<file path="config.mk">
export PLATFORM = asap7
export DESIGN_NAME = serial_comparator
export DESIGN_NICKNAME = d
export VERILOG_FILES = /design/src/rtl/serial_comparator_pkg.sv /design/src/rtl/cmp2_cell.sv /design/src/rtl/serial_comparator.sv
export SDC_FILE = /design/constraint.sdc
export NUM_CORES = 1
export LEC_CHECK = 0
export ABC_AREA = 1
export CORE_ASPECT_RATIO = 0.6
export CORE_MARGIN = 2.5
export CORE_UTILIZATION = 55
export CORNER = BC
export CTS_CLUSTER_DIAMETER = 5
export CTS_CLUSTER_SIZE = 40
export DETAILED_ROUTE_END_ITERATION = 8
export DONT_BUFFER_PORTS = 1
export PLACE_DENSITY = 0.73
export SYNTH_ARGS = -nofsm -noshare
export SYNTH_HDL_FRONTEND = slang
export SYNTH_SLANG_ARGS = --single-unit
</file>
<file path="constraint.sdc">
# times in ps, capacitances in fF
create_clock -name clk -period 220 [get_ports clk]
set_input_delay 22 -clock clk [delete_from_list [all_inputs] [get_ports clk]]
set_output_delay 22 -clock clk [all_outputs]
set_load 10 [all_outputs]
</file>
<file path="src/rtl/serial_comparator_pkg.sv">
// Shared types and elaboration helpers for the serial magnitude comparator.
package serial_comparator_pkg;

    typedef enum logic [1:0] {
        IDLE = 2'd0,
        RUN  = 2'd1,
        DONE = 2'd2
    } state_t;

    // Pair counter width: enough to hold WIDTH/2-1, never narrower than one bit.
    function automatic int cnt_width(input int width);
        int w;
        w = $clog2(width / 2);
        return (w < 1) ? 1 : w;
    endfunction

    // Operands are consumed two bits at a time, so the width must be even and non-trivial.
    function automatic bit width_ok(input int width);
        return (width >= 2) && ((width % 2) == 0);
    endfunction

endpackage

</file>
<file path="src/rtl/cmp2_cell.sv">
// Combinational 2-bit unsigned compare: gt = x > y, eq = x == y.
module cmp2_cell (
    input  logic [1:0] x,
    input  logic [1:0] y,
    output logic       gt,
    output logic       eq
);

    // Magnitude and equality of one bit pair.
    always_comb begin
        gt = (x > y);
        eq = (x == y);
    end

endmodule

</file>
<file path="src/rtl/serial_comparator.sv">
// Serial magnitude comparator: walks two WIDTH-bit operands MSB-first,
// one bit pair per clock, and reports M = a > b and I = a == b.
// Optional build macro SERIAL_COMPARATOR_EARLY_EXIT_EN finishes as soon as
// the first differing pair is seen; results are identical either way.
//
// Handshake: start is sampled only in IDLE; the accepting edge latches a/b.
// busy is high while in RUN, done pulses for exactly one cycle in DONE, and
// M/I update only on entry to DONE and hold until the next completed compare.
module serial_comparator
    import serial_comparator_pkg::*;
#(
    parameter int WIDTH = 8
) (
    input  logic             clk,
    input  logic             reset_n,
    input  logic             start,
    input  logic [WIDTH-1:0] a,
    input  logic [WIDTH-1:0] b,
    output logic             busy,
    output logic             done,
    output logic             M,
    output logic             I,
    output logic [1:0]       state_dbg
);

    localparam int CW = cnt_width(WIDTH);
    localparam logic [CW-1:0] CNT_INIT = CW'(WIDTH / 2 - 1);

    generate
        if (!width_ok(WIDTH)) begin : g_width_check
            $error("serial_comparator: WIDTH must be even and >= 2");
        end
    endgenerate

    state_t           state;
    state_t           state_n;
    logic [WIDTH-1:0] sa;
    logic [WIDTH-1:0] sb;
    logic [CW-1:0]    cnt;
    logic             rm;
    logic             ri;
    logic             cm;
    logic             ci;
    logic             rm_next;
    logic             ri_next;
    logic             early_hit;
    logic             load;
    logic             step;
    logic             finish;

    cmp2_cell u_cell (
        .x  (sa[WIDTH-1:WIDTH-2]),
        .y  (sb[WIDTH-1:WIDTH-2]),
        .gt (cm),
        .eq (ci)
    );

    // Once a pair differs the verdict is frozen; lower pairs no longer matter.
    assign rm_next = ri ? cm : rm;
    assign ri_next = ri ? ci : ri;

`ifdef SERIAL_COMPARATOR_EARLY_EXIT_EN
    assign early_hit = ri & ~ci;
`else
    assign early_hit = 1'b0;
`endif

    assign busy      = (state == RUN);
    assign done      = (state == DONE);
    assign state_dbg = state;

    // State register.
    always_ff @(posedge clk or negedge reset_n) begin
        if (!reset_n) begin
            state <= IDLE;
        end else begin
            state <= state_n;
        end
    end

    // Next-state and datapath control decode.
    always_comb begin
        state_n = state;
        load    = 1'b0;
        step    = 1'b0;
        finish  = 1'b0;
        case (state)
            IDLE: begin
                if (start) begin
                    load    = 1'b1;
                    state_n = RUN;
                end
            end
            RUN: begin
                step = 1'b1;
                if ((cnt == '0) || early_hit) begin
                    finish  = 1'b1;
                    state_n = DONE;
                end
            end
            DONE: begin
                state_n = IDLE;
            end
            default: begin
                state_n = IDLE;
            end
        endcase
    end

    // Operand shifters, running flags, pair counter and held result.
    always_ff @(posedge clk or negedge reset_n) begin
        if (!reset_n) begin
            sa  <= '0;
            sb  <= '0;
            cnt <= '0;
            rm  <= 1'b0;
            ri  <= 1'b1;
            M   <= 1'b0;
            I   <= 1'b0;
        end else if (load) begin
            sa  <= a;
            sb  <= b;
            cnt <= CNT_INIT;
            rm  <= 1'b0;
            ri  <= 1'b1;
        end else if (step) begin
            sa  <= sa << 2;
            sb  <= sb << 2;
            cnt <= cnt - CW'(1);
            rm  <= rm_next;
            ri  <= ri_next;
            if (finish) begin
                M <= rm_next;
                I <= ri_next;
            end
        end
    end

endmodule

</file>
### Word level (Yosys, flattened, before mapping)

Index checks and enable logic that the tools add are counted.

* muxes and demuxes: 20
* add/subtract/negate cells: 1
* shifts and indexed selects: 0
* eq/ne operators: 5
* $mul: 0
* order comparisons: 1
* bitwise logic cells: 1
* div/mod/pow operators: 0
* reduce and logical (&&, ||, !) cells: 5

Operator list (count)
* $mux 8: 4
* $mux 1: 11
* $mux 2: 4
* $logic_not 2->1: 2
* $pmux 2 s2: 1
* $reduce_and 3->1: 1
* $eq 2x1->1 const B: 1
* $eq 2x2->1: 1
* $eq 2x2->1 const B: 1
* $gt 2x2->1: 1
* $ne 2x1->1 const B: 1
* $ne 2x2->1 const B: 1
* $reduce_and 2->1: 1
* $reduce_bool 2->1: 1
* $sub 2x1->2 const B: 1
* $not 1->1: 1

* RAM bits: 0
* output and inout bits: 6
* bits in latches: 0
* memory bits (read-only): 0
* register bits: 24
* memories kept: 0

### Longest topological paths before layout

Gate-level depths: netlist of the first run.

* depth after elaboration: 4
* mapped depth: 6

### By module

Synthesis of the first run repeated with hierarchy kept, for this count alone.

* cell total of the unflattened synthesis: 152
* area total of the unflattened synthesis: 21.228 um^2

Modules (own cells, without submodules)
* serial_comparator: area each 20.252 um^2, sequential area each 9.098 um^2, cells each 143, instances 1
* cmp2_cell: area each 0.977 um^2, sequential area each 0.000 um^2, cells each 9, instances 1

### Least setup slack after synthesis of the first run

OpenSTA, ideal clock, no wires.

* path type: reg-to-reg
* start: reg state[1] (netlist: state_dbg[1])
* end: reg sb[6]
* data arrival time: 164.3 ps
* required time: 205.0 ps
* period minus slack after synthesis: 179.3 ps
* stages on the path, launching flop included: 7
* path buffers: 1
* path slack: 40.7 ps
* path through: DFFASRHQNx1 -> INVx3 -> NOR2x2 -> NOR2x2 -> BUFx6f -> NAND2x1 -> NAND2x1

* word-level cells in the longest chain between the ends: 3
* elaborated cells between the ends (all ways): 6
* classes of those cells: 1 x eq/ne; 3 x mux; 2 x reduce/logical

Ends and longest elaborated chain
* start: declaration: line serial_comparator.sv:35 `state_t state;`
* start signal: assignment: line serial_comparator.sv:77 `state <= state_n;`
* $eq 2x1->1 or $logic_not 2->1 (tied branches): line serial_comparator.sv:87 `case (state)`
* $mux 1: line serial_comparator.sv:87
* $reduce_bool 2->1 (no line) or $mux 8 (tied branches)
* end signal: assignment: line serial_comparator.sv:128 `sb <= sb << 2;`
* end: declaration: line serial_comparator.sv:38 `logic [WIDTH-1:0] sb;`

Parallel ways exist; a longest one is shown, timed or not.
A chain may end at the register's enable or synchronous reset.

### Worst setup path in the final report of the first run

* start: reg state[1] (netlist: state_dbg[1])
* end: out busy

* word-level cells in the longest chain between the ends: 1

Ends and longest elaborated chain
* $eq 2x1->1: line serial_comparator.sv:68 `assign busy = (state == RUN);`
* end: declaration: line serial_comparator.sv:19 `output logic busy,`

No other way between the ends.

==> flow_metrics.env, run 1 <==
export IMPL_ios=25
export IMPL_final_common_cell="BUFx2"
export IMPL_finalCriticalPeriod_ps=197
export IMPL_synth_avg_cell_area_sq_um=0.148
export IMPL_ys_ff_latch=24
export IMPL_drtPass1Iterations=4
export IMPL_wirelength_um=380
export IMPL_synth_comb_area_leader="simple AND/OR/NAND/NOR gates"
export IMPL_arrival_ps=175
export IMPL_initial_core_util=0.611
export IMPL_root_buffer="BUFx2"
export IMPL_synth_cell_types=22
export IMPL_synth_compound_area_frac=0.194
export IMPL_clock_power_share=0.100
export IMPL_vias=1298
export IMPL_intPower_uw=465
export IMPL_synthToLayoutAreaGrowth_pct=25.9
export IMPL_status="finished, final reports clean"
export IMPL_grt_usage=0.0403
export IMPL_crit_type="flip-flop to primary output"
export IMPL_syn_area_sq_um=18.2
export IMPL_max_cap_violations=0
export IMPL_final_util=0.770
export IMPL_cts_buffers=3
export IMPL_clkLatencyLatePin_ps=37
export IMPL_grt_pass1_wl_um=603
export IMPL_routabilityCongestion=0.552
export IMPL_finalNetCount=204
export IMPL_synth_warnings=1
export IMPL_clk_pin_slew_worst_paths_ps=30
export IMPL_m3_usage=0.0766
export IMPL_gr_total_overflow=0
export IMPL_drtIter0Drc=16
export IMPL_layout_setup_ws_ps=23.4
export IMPL_grt_max_degree=25
export IMPL_p_sw_uw=428
export IMPL_critPathLaunchType="flip-flop"
export IMPL_setup_viol=0
export IMPL_drive_gt1_frac=0.293
export IMPL_grt_pass1_vias=1208
export IMPL_cts_sinks=24
export IMPL_seq_area_frac_synth=0.500
export IMPL_synthAdderAreaFrac=0
export IMPL_clock_fmax_mhz=5090
export IMPL_place_ws_ps=50.6
export IMPL_final_cell_mix="BUFx2, NAND2x1, DFFASRHQNx1, TIEHIx1, INVx1"
export IMPL_busiest_layer="M2"
export IMPL_syn_inst=123
export IMPL_numPortBuffers=0
export IMPL_cts_resized=0
export IMPL_max_vdd_ir_drop_mv=7.63
export IMPL_crit_required_ps=198
export IMPL_routed_via_density=6.07
export IMPL_cts_buffer_depth=2
export IMPL_synth_xor_area_frac=0
export IMPL_critical_path_max_fanout=11
export IMPL_die_x_um=12.4
export IMPL_dieArea_sq_um=117
export IMPL_combPwrFrac=0.569
export IMPL_worst_pin_slew_ps=82.1
export IMPL_hold_violations=0
export IMPL_gr_usage_m2=0.0839
export IMPL_end_kind="primary output"
export IMPL_finClkSkew_ps=3.66
export IMPL_final_max_slew_viol_count=0
export IMPL_dp_hpwl_um=271
export IMPL_rsz0062_at_grt="false"
export IMPL_cts_tree="built"
export IMPL_n_antenna_cell=0
export IMPL_tns_ps=0
export IMPL_switching_share=0.479
export IMPL_place_inst=176
export IMPL_grt_util_m4=0.0192
export IMPL_wl_per_cell_um=1.78
export IMPL_hold_worst_slack_ps=1.85
export IMPL_htree_levels=1
export IMPL_num_rows=15
export IMPL_antenna_left=0
export IMPL_power_density_nw_per_um2=39000
export IMPL_slew_headroom=0.743
export IMPL_core_area_sq_um=29.7
export IMPL_period_share=0.894
export IMPL_power_leakage_uw=0.0108
export IMPL_finalNonFillerCells=214
export IMPL_die_y_um=9.45
export IMPL_synthSimpleGateAreaFrac=0.221
export IMPL_drc_errors=0
export IMPL_hold_class="input pin to flip-flop"
export IMPL_seqPwrFrac=0.331
==> final cells by class <==
class                   instances  area (sq um)
clock buffers                   4         0.394
tie cells                      24          1.05
well taps                      30         0.875
fillers                       151          6.85
inverters                      24          1.09
flip-flops and latches         24          9.10
repair buffers                 38          2.83
multi-input cells              70          7.55
==> sequential cells by signal (all words and copies together), names as in the netlist <==
signal     count
sa             8
sb             8
cnt            2
state_dbg      2
I              1
M              1
ri             1
rm             1
==> critical path, stage by stage, from the launching register on <==
cell and delay [ps]:
DFFASRHQNx1 62, INVx3 13, NOR2x2 18, BUFx3 37
==> per-layer routing <==
metal / part of all wire / vias up / routed length (um)
M7: 0 / - / 0
M1: - / 484 / -
M5: 0.079 / 0 / 30
M6: 0 / 0 / 0
M2: 0.36 / 703 / 137
M4: 0.092 / 25 / 35
M3: 0.46 / 86 / 175
==> final timing paths <==
check	start	cells past startpoint	slack, ps	endpoint
max	state_dbg[1]$_DFFE_PN0P_	3	23	busy
min	start	3	2	state_dbg[0]$_DFFE_PN0P_
max reg2reg	state_dbg[1]$_DFFE_PN0P_	6	31	sa[3]$_DFFE_PN0P_
min reg2reg	cnt[1]$_DFFE_PN0P_	2	47	cnt[1]$_DFFE_PN0P_
max in group asynchronous	reset_n	2	172	ri$_DFFE_PN1P_
min in group asynchronous	reset_n	2	2	sa[2]$_DFFE_PN0P_
==> power groups by stage <==
stage | Combinational [uW] | Clock, uW | Sequential (uW)
after floorplan | 422 | 0 | 295
after global routing | 528 | 93.7 | 300
after CTS | 505 | 89.1 | 296
after detailed placement | 454 | 0 | 301
final | 509 | 89.1 | 296
after global placement | 450 | 0 | 300
==> Yosys cell counts <==
cell type,n,share of area
AOI21x1,3,0.019
OAI21x1,3,0.019
BUFx3,2,0.0096
DFFASRHQNx1,24,0.50
AO22x2,2,0.016
AOI22x1,12,0.096
INVx1,22,0.053
NAND2x1,30,0.14
AND3x1,1,0.0048
OAI22x1,1,0.0080
OA21x2,2,0.011
AO22x1,2,0.014
INVx3,1,0.0040
INVx2,1,0.0032
BUFx6f,1,0.0080
NOR2x2,2,0.016
NOR2x1,4,0.019
NAND3x1,2,0.018
BUFx2,1,0.0040
AND2x2,4,0.019
TIEHIx1,1,0.0024
AO21x1,2,0.0096
==> logic make-up (layout without fill, tap and decap cells) <==
family                 count (synthesis)  after routing
and+or+nand+nor                       43             43
AOI/OAI and AO/OA                     27             27
buffers and inverters                 28             66
DFF                                   24             24
other                                  1             24
==> timing repair <==
action,CTS,global route
endpoints found under the hold margin,40,0
setup buffers,0,0
hold buffers,34,0
==> metrics by stage <==
step / total power [uW] / instance area (sq um)
floorplan: 718 / 19.2
global placement: 750 / 20.0
detailed placement: 755 / 20.0
CTS: 890 / 22.9
global route: 922 / 22.9
finish: 893 / 22.9
(Power assumes the default switching activity.)
==> run 2: changes to the inputs <==
CTS_BUF_LIST = BUFx8_ASAP7_75t_R   (was unset)
==> run 2 against run 1 <==
Effect of this change:
- clock skew shrank 2.2 ps
- global-route usage shrank 0.17 points
- worst setup slack improved by 6.7 ps
- final cell count down 3.7%
==> flow_metrics.env, run 2 (synthesis results as in run 1) <==
export IMPL_drc_errors=0
export IMPL_worst_pin_slew_ps=82.9
export IMPL_finalNonFillerCells=206
export IMPL_clkLatencyLatePin_ps=34
export IMPL_cts_buffers=3
export IMPL_ios=25
export IMPL_num_rows=15
export IMPL_seqPwrFrac=0.322
export IMPL_clock_power_share=0.144
export IMPL_vias=1245
export IMPL_arrival_ps=168
export IMPL_htree_levels=1
export IMPL_synthToLayoutAreaGrowth_pct=24.4
export IMPL_fillers=144
export IMPL_wl_per_cell_um=1.78
export IMPL_final_cell_mix="NAND2x1, BUFx2, DFFASRHQNx1, TIEHIx1, INVx1"
export IMPL_top_layer="M5"
export IMPL_clock_fmax_mhz=5260
export IMPL_cts_tree="built"
export IMPL_drtIter0Drc=34
export IMPL_die_y_um=9.45
export IMPL_finalNetCount=196
export IMPL_gr_total_overflow=0
export IMPL_cts_buffer_depth=2
export IMPL_fin_area_sq_um=22.6
export IMPL_place_inst=176
export IMPL_endpoint="busy"
export IMPL_numPortBuffers=0
export IMPL_crit_type="flip-flop to primary output"
export IMPL_rsz0062_at_grt="false"
export IMPL_cp_num_cells=3
export IMPL_max_cap_violations=0
export IMPL_seq_area_sq_um=9.10
export IMPL_dp_hpwl_um=271
export IMPL_finalCriticalPeriod_ps=190
export IMPL_status="finished, final reports clean"
export IMPL_core_area_sq_um=29.7
export IMPL_crit_required_ps=198
export IMPL_drtPass1Iterations=4
export IMPL_routed_wl_m3_um=161
export IMPL_critPathLaunchType="flip-flop"
export IMPL_tns_ps=0
export IMPL_final_max_slew_viol_count=0
export IMPL_root_buffer="BUFx8"
export IMPL_hold_class="input pin to flip-flop"
export IMPL_cpMaxStageDelayCell="DFFASRHQNx1"
export IMPL_dieArea_sq_um=117
export IMPL_end_kind="primary output"
export IMPL_die_x_um=12.4
export IMPL_top_regs="sa (8), sb (8)"
export IMPL_power_density_nw_per_um2=40800
export IMPL_slowest_delay_ps=58
export IMPL_routed_via_density=6.04
export IMPL_grt_pass1_wl_um=574
export IMPL_cts_sinks=24
export IMPL_drive_gt1_frac=0.261
export IMPL_power_leakage_uw=0.0106
export IMPL_antenna_left=0
export IMPL_r2r_slack_ps=35
export IMPL_wl_m4_um=34
export IMPL_r2r_start="state_dbg[1]$_DFFE_PN0P_"
export IMPL_wirelength_um=366
export IMPL_max_vdd_ir_drop_mv=7.90
export IMPL_critical_path_max_fanout=11
export IMPL_grt_pass1_vias=1146
export IMPL_grt_usage=0.0386
export IMPL_finClkSkew_ps=1.47
export IMPL_final_common_cell="NAND2x1"
export IMPL_cts_resized=0
export IMPL_switching_share=0.460
export IMPL_combPwrFrac=0.534
export IMPL_period_share=0.863
export IMPL_n_antenna_cell=0
export IMPL_grt_max_degree=25
export IMPL_crit_reg2reg_capture="sa[3]$_DFFE_PN0P_"
export IMPL_hold_violations=0
export IMPL_initial_core_util=0.611
export IMPL_wl_m2_um=140
export IMPL_multi_input_area_sq_um=7.55
export IMPL_cp_top_family="flip-flops"
export IMPL_r2r_cells=6
export IMPL_crit_chain="INVx3 > NOR2x2 > BUFx3"
export IMPL_routabilityCongestion=0.552
export IMPL_setup_worst_path_start="state_dbg[1]$_DFFE_PN0P_"
export IMPL_slew_headroom=0.741
export IMPL_setup_viol=0
export IMPL_clk_pin_slew_worst_paths_ps=13
export IMPL_p_sw_uw=425
export IMPL_path_buf_inv=2
export IMPL_dpl_instance_area_sq_um=20.0
export IMPL_intPower_uw=498
-- run 2: cell count changes in the layout (fill, tap and decap cells not counted) --
cell | previous run | this run
BUFx8 | 1 | 4
BUFx2 | 37 | 26
-- run 2: layer usage --
layer  global-route usage  up-vias
M7                      0        -
M6                      0        0
M5                 0.0184        0
M4                 0.0185       28
M3                 0.0718       75
M2                 0.0806      674
M1                      -      468
-- run 2: tightest hold or removal path: cells and delay by family --
family                 cells  cell delay [ps]
and+or+nand+nor            2               15
buffers and inverters      1               11
-- run 2: cell type report --
class / count / area share
Sequential cell: 24 / 0.402
Timing Repair Buffer: 30 / 0.0993
Clock buffer: 4 / 0.0309
Tie cell: 24 / 0.0464
Multi-Input combinational cell: 70 / 0.334
Tap cell: 30 / 0.0387
Inverter: 24 / 0.0484
-- run 2: how the worst min path moves through the flow --
stage            start                 to  slack (ps)  cells past startpoint
2_1_floorplan  reset_n     ri$_DFFE_PN1P_          -4                      0
3_3_place_gp   reset_n  sa[0]$_DFFE_PN0P_           6                      0
3_5_place_dp   reset_n  sa[2]$_DFFE_PN0P_           6                      0
4_1_cts           a[0]  sa[0]$_DFFE_PN0P_        0.06                      2
5_1_grt           b[1]  sb[1]$_DFFE_PN0P_        0.08                      2
6_report          a[2]  sa[2]$_DFFE_PN0P_         0.7                      3
-- run 2: what timing repair did --
action                    CTS  global route
setup buffers               0             0
hold endpoints to repair   40             1
hold buffers               25             1
-- run 2: through the flow --
| stage | hold slack [ps] | setup slack [ps] | total power, uW | util |
|---|---|---|---|---|
| after global routing | 0.0808 | 24.4 | 953 | 0.760 |
| final | 0.691 | 30.0 | 923 | 0.760 |
| after floorplan | -3.79 | 40.7 | 718 | - |
| after detailed placement | 5.89 | 50.6 | 755 | 0.673 |
| after CTS | 0.0558 | 30.9 | 922 | 0.758 |
| after global placement | 5.90 | 52.6 | 750 | 0.673 |
-- run 2: power by group through the flow --
| stage | combinational [uW] | sequential, uW | clock [uW] |
|---|---|---|---|
| finish | 493 | 297 | 133 |
| floorplan | 422 | 295 | 0 |
| global placement | 450 | 300 | 0 |
| detailed placement | 454 | 301 | 0 |
| global route | 512 | 301 | 139 |
| CTS | 490 | 297 | 135 |
==> run 3: changes to the inputs <==
BUFFER_PORTS_ARGS = -buffer_cell BUFx4_ASAP7_75t_R   (was unset)
DONT_BUFFER_PORTS = unset   (was 1)
PLACE_DENSITY = 0.8   (was 0.73)
==> run 3 against run 2 <==
Effect of this change:
- total power decreased by 2.0%
- fmax decreased by 1.3%
- routed wire length decreased by 7.9%
==> flow_metrics.env, run 3 (synthesis results as in run 1) <==
export IMPL_vias=1189
export IMPL_hold_violations=0
export IMPL_r2r_cells=5
export IMPL_crit_reg2reg_capture="sa[3]$_DFFE_PN0P_"
export IMPL_gr_total_overflow=0
export IMPL_status="finished, final reports clean"
export IMPL_drtPass1Iterations=3
export IMPL_seq_area_sq_um=9.10
export IMPL_clkLatencyLatePin_ps=34
export IMPL_cts_buffer_depth=2
export IMPL_n_antenna_cell=0
export IMPL_numPortBuffers=24
export IMPL_grt_max_degree=25
export IMPL_drc_errors=0
export IMPL_hold_end="sb[3]$_DFFE_PN0P_"
export IMPL_max_vdd_ir_drop_mv=8.35
export IMPL_die_y_um=9.45
export IMPL_final_cell_mix="NAND2x1, DFFASRHQNx1, TIEHIx1, BUFx4, INVx1"
export IMPL_clock_fmax_mhz=5190
export IMPL_arrival_ps=171
export IMPL_power_leakage_uw=0.0109
export IMPL_hold_path_depth=3
export IMPL_setup_viol=0
export IMPL_core_area_sq_um=29.7
export IMPL_r2r_slack_ps=42
export IMPL_htree_levels=1
export IMPL_grt_usage=0.0372
export IMPL_routabilityCongestion=0.548
export IMPL_drtIter0Drc=53
export IMPL_initial_core_util=0.611
export IMPL_fillers=149
export IMPL_wl_per_cell_um=1.67
export IMPL_power_density_nw_per_um2=39400
export IMPL_r2r_start="state_dbg[1]$_DFFE_PN0P_"
export IMPL_num_rows=15
export IMPL_critPathLaunchType="flip-flop"
export IMPL_final_common_cell="NAND2x1"
export IMPL_wirelength_um=337
export IMPL_rsz0062_at_grt="false"
export IMPL_root_buffer="BUFx8"
export IMPL_max_cap_violations=0
export IMPL_finalCriticalPeriod_ps=192
export IMPL_slew_headroom=0.784
export IMPL_tns_ps=0
export IMPL_final_max_slew_viol_count=0
export IMPL_worst_pin_slew_ps=69.2
export IMPL_critical_path_max_fanout=12
export IMPL_dp_hpwl_um=270
export IMPL_ios=25
export IMPL_drive_gt1_frac=0.244
export IMPL_cts_buffers=3
export IMPL_grt_pass1_wl_um=557
export IMPL_hold_class="input pin to flip-flop"
export IMPL_period_share=0.875
export IMPL_clk_pin_slew_worst_paths_ps=12
export IMPL_worstHoldStart="b[3]"
export IMPL_finClkSkew_ps=1.52
export IMPL_cts_tree="built"
export IMPL_finalNetCount=193
export IMPL_top_regs="sa (8), sb (8)"
export IMPL_power_total_uw=904
export IMPL_grt_pass1_vias=1143
export IMPL_synthToLayoutAreaGrowth_pct=26.2
export IMPL_end_kind="primary output"
export IMPL_multi_input_area_sq_um=7.55
export IMPL_crit_required_ps=198
export IMPL_dieArea_sq_um=117
export IMPL_routed_via_density=5.89
export IMPL_cts_sinks=24
export IMPL_crit_type="flip-flop to primary output"
export IMPL_antenna_left=0
export IMPL_die_x_um=12.4
[run 3: cell types whose count changed in the layout (fill, tap and decap cells not counted)]
cell,previous run,this run
BUFx8,4,3
BUFx6f,0,1
BUFx2,26,1
BUFx4,0,24
BUFx3,4,1
[run 3: timing repair]
| item | in CTS | in global routing |
|---|---|---|
| endpoints found under the hold margin | 24 | 0 |
| hold buffers | 1 | 0 |
| resized for setup | 0 | 0 |
| setup buffers | 0 | 0 |
[run 3: power by group]
| group | internal [uW] | switching [uW] |
|---|---|---|
| clock network | 62.1 | 48.7 |
| logic | 173 | 322 |
| registers | 253 | 45.5 |
[run 3: worst max-delay path by stage]
stage                                        start                 to  slack, ps  depth (start not counted)
final                     state_dbg[1]$_DFFE_PN0P_               busy         28                          3
after global routing      state_dbg[1]$_DFFE_PN0P_               busy         22                          3
after CTS                 state_dbg[1]$_DFFE_PN0P_               busy         28                          3
after detailed placement  state_dbg[1]$_DFFE_PN0P_  sa[5]$_DFFE_PN0P_         45                          5
after global placement    state_dbg[1]$_DFFE_PN0P_     ri$_DFFE_PN1P_         48                          4
after floorplan           state_dbg[1]$_DFFE_PN0P_  sb[6]$_DFFE_PN0P_         41                          6
[run 3: metal layers]
metal,wire length (um),GRT usage,vias up
M7,0,0,-
M6,0,0,0
M5,23,0.0152,0
M4,42,0.0257,21
M3,142,0.0616,78
M2,128,0.0816,629
M1,-,-,461
[run 3: layout make-up]
| class | count | share of cell area |
|---|---|---|
| Sequential cell | 24 | 0.396 |
| Multi-Input combinational cell | 70 | 0.329 |
| Timing Repair Buffer | 27 | 0.120 |
| Inverter | 24 | 0.0476 |
| Tie cell | 24 | 0.0457 |
| Tap cell | 30 | 0.0381 |
| Clock buffer | 3 | 0.0229 |
[run 3: critical path: stages, from the launching register on]
cell	delay [ps]
DFFASRHQNx1	58
INVx3	13
NOR2x2	24
BUFx4	37
[run 3: stage by stage]
stage	setup slack (ps)	area (sq um)	instances	util	hold slack (ps)
2_1_floorplan	40.7	19.2	146	-	-3.79
3_3_place_gp	47.7	22.4	198	0.751	30.8
3_5_place_dp	45.5	22.4	198	0.751	30.9
4_1_cts	28.0	22.9	202	0.772	2.61
5_1_grt	22.2	22.9	202	0.772	2.26
6_report	27.5	22.9	202	0.772	3.06
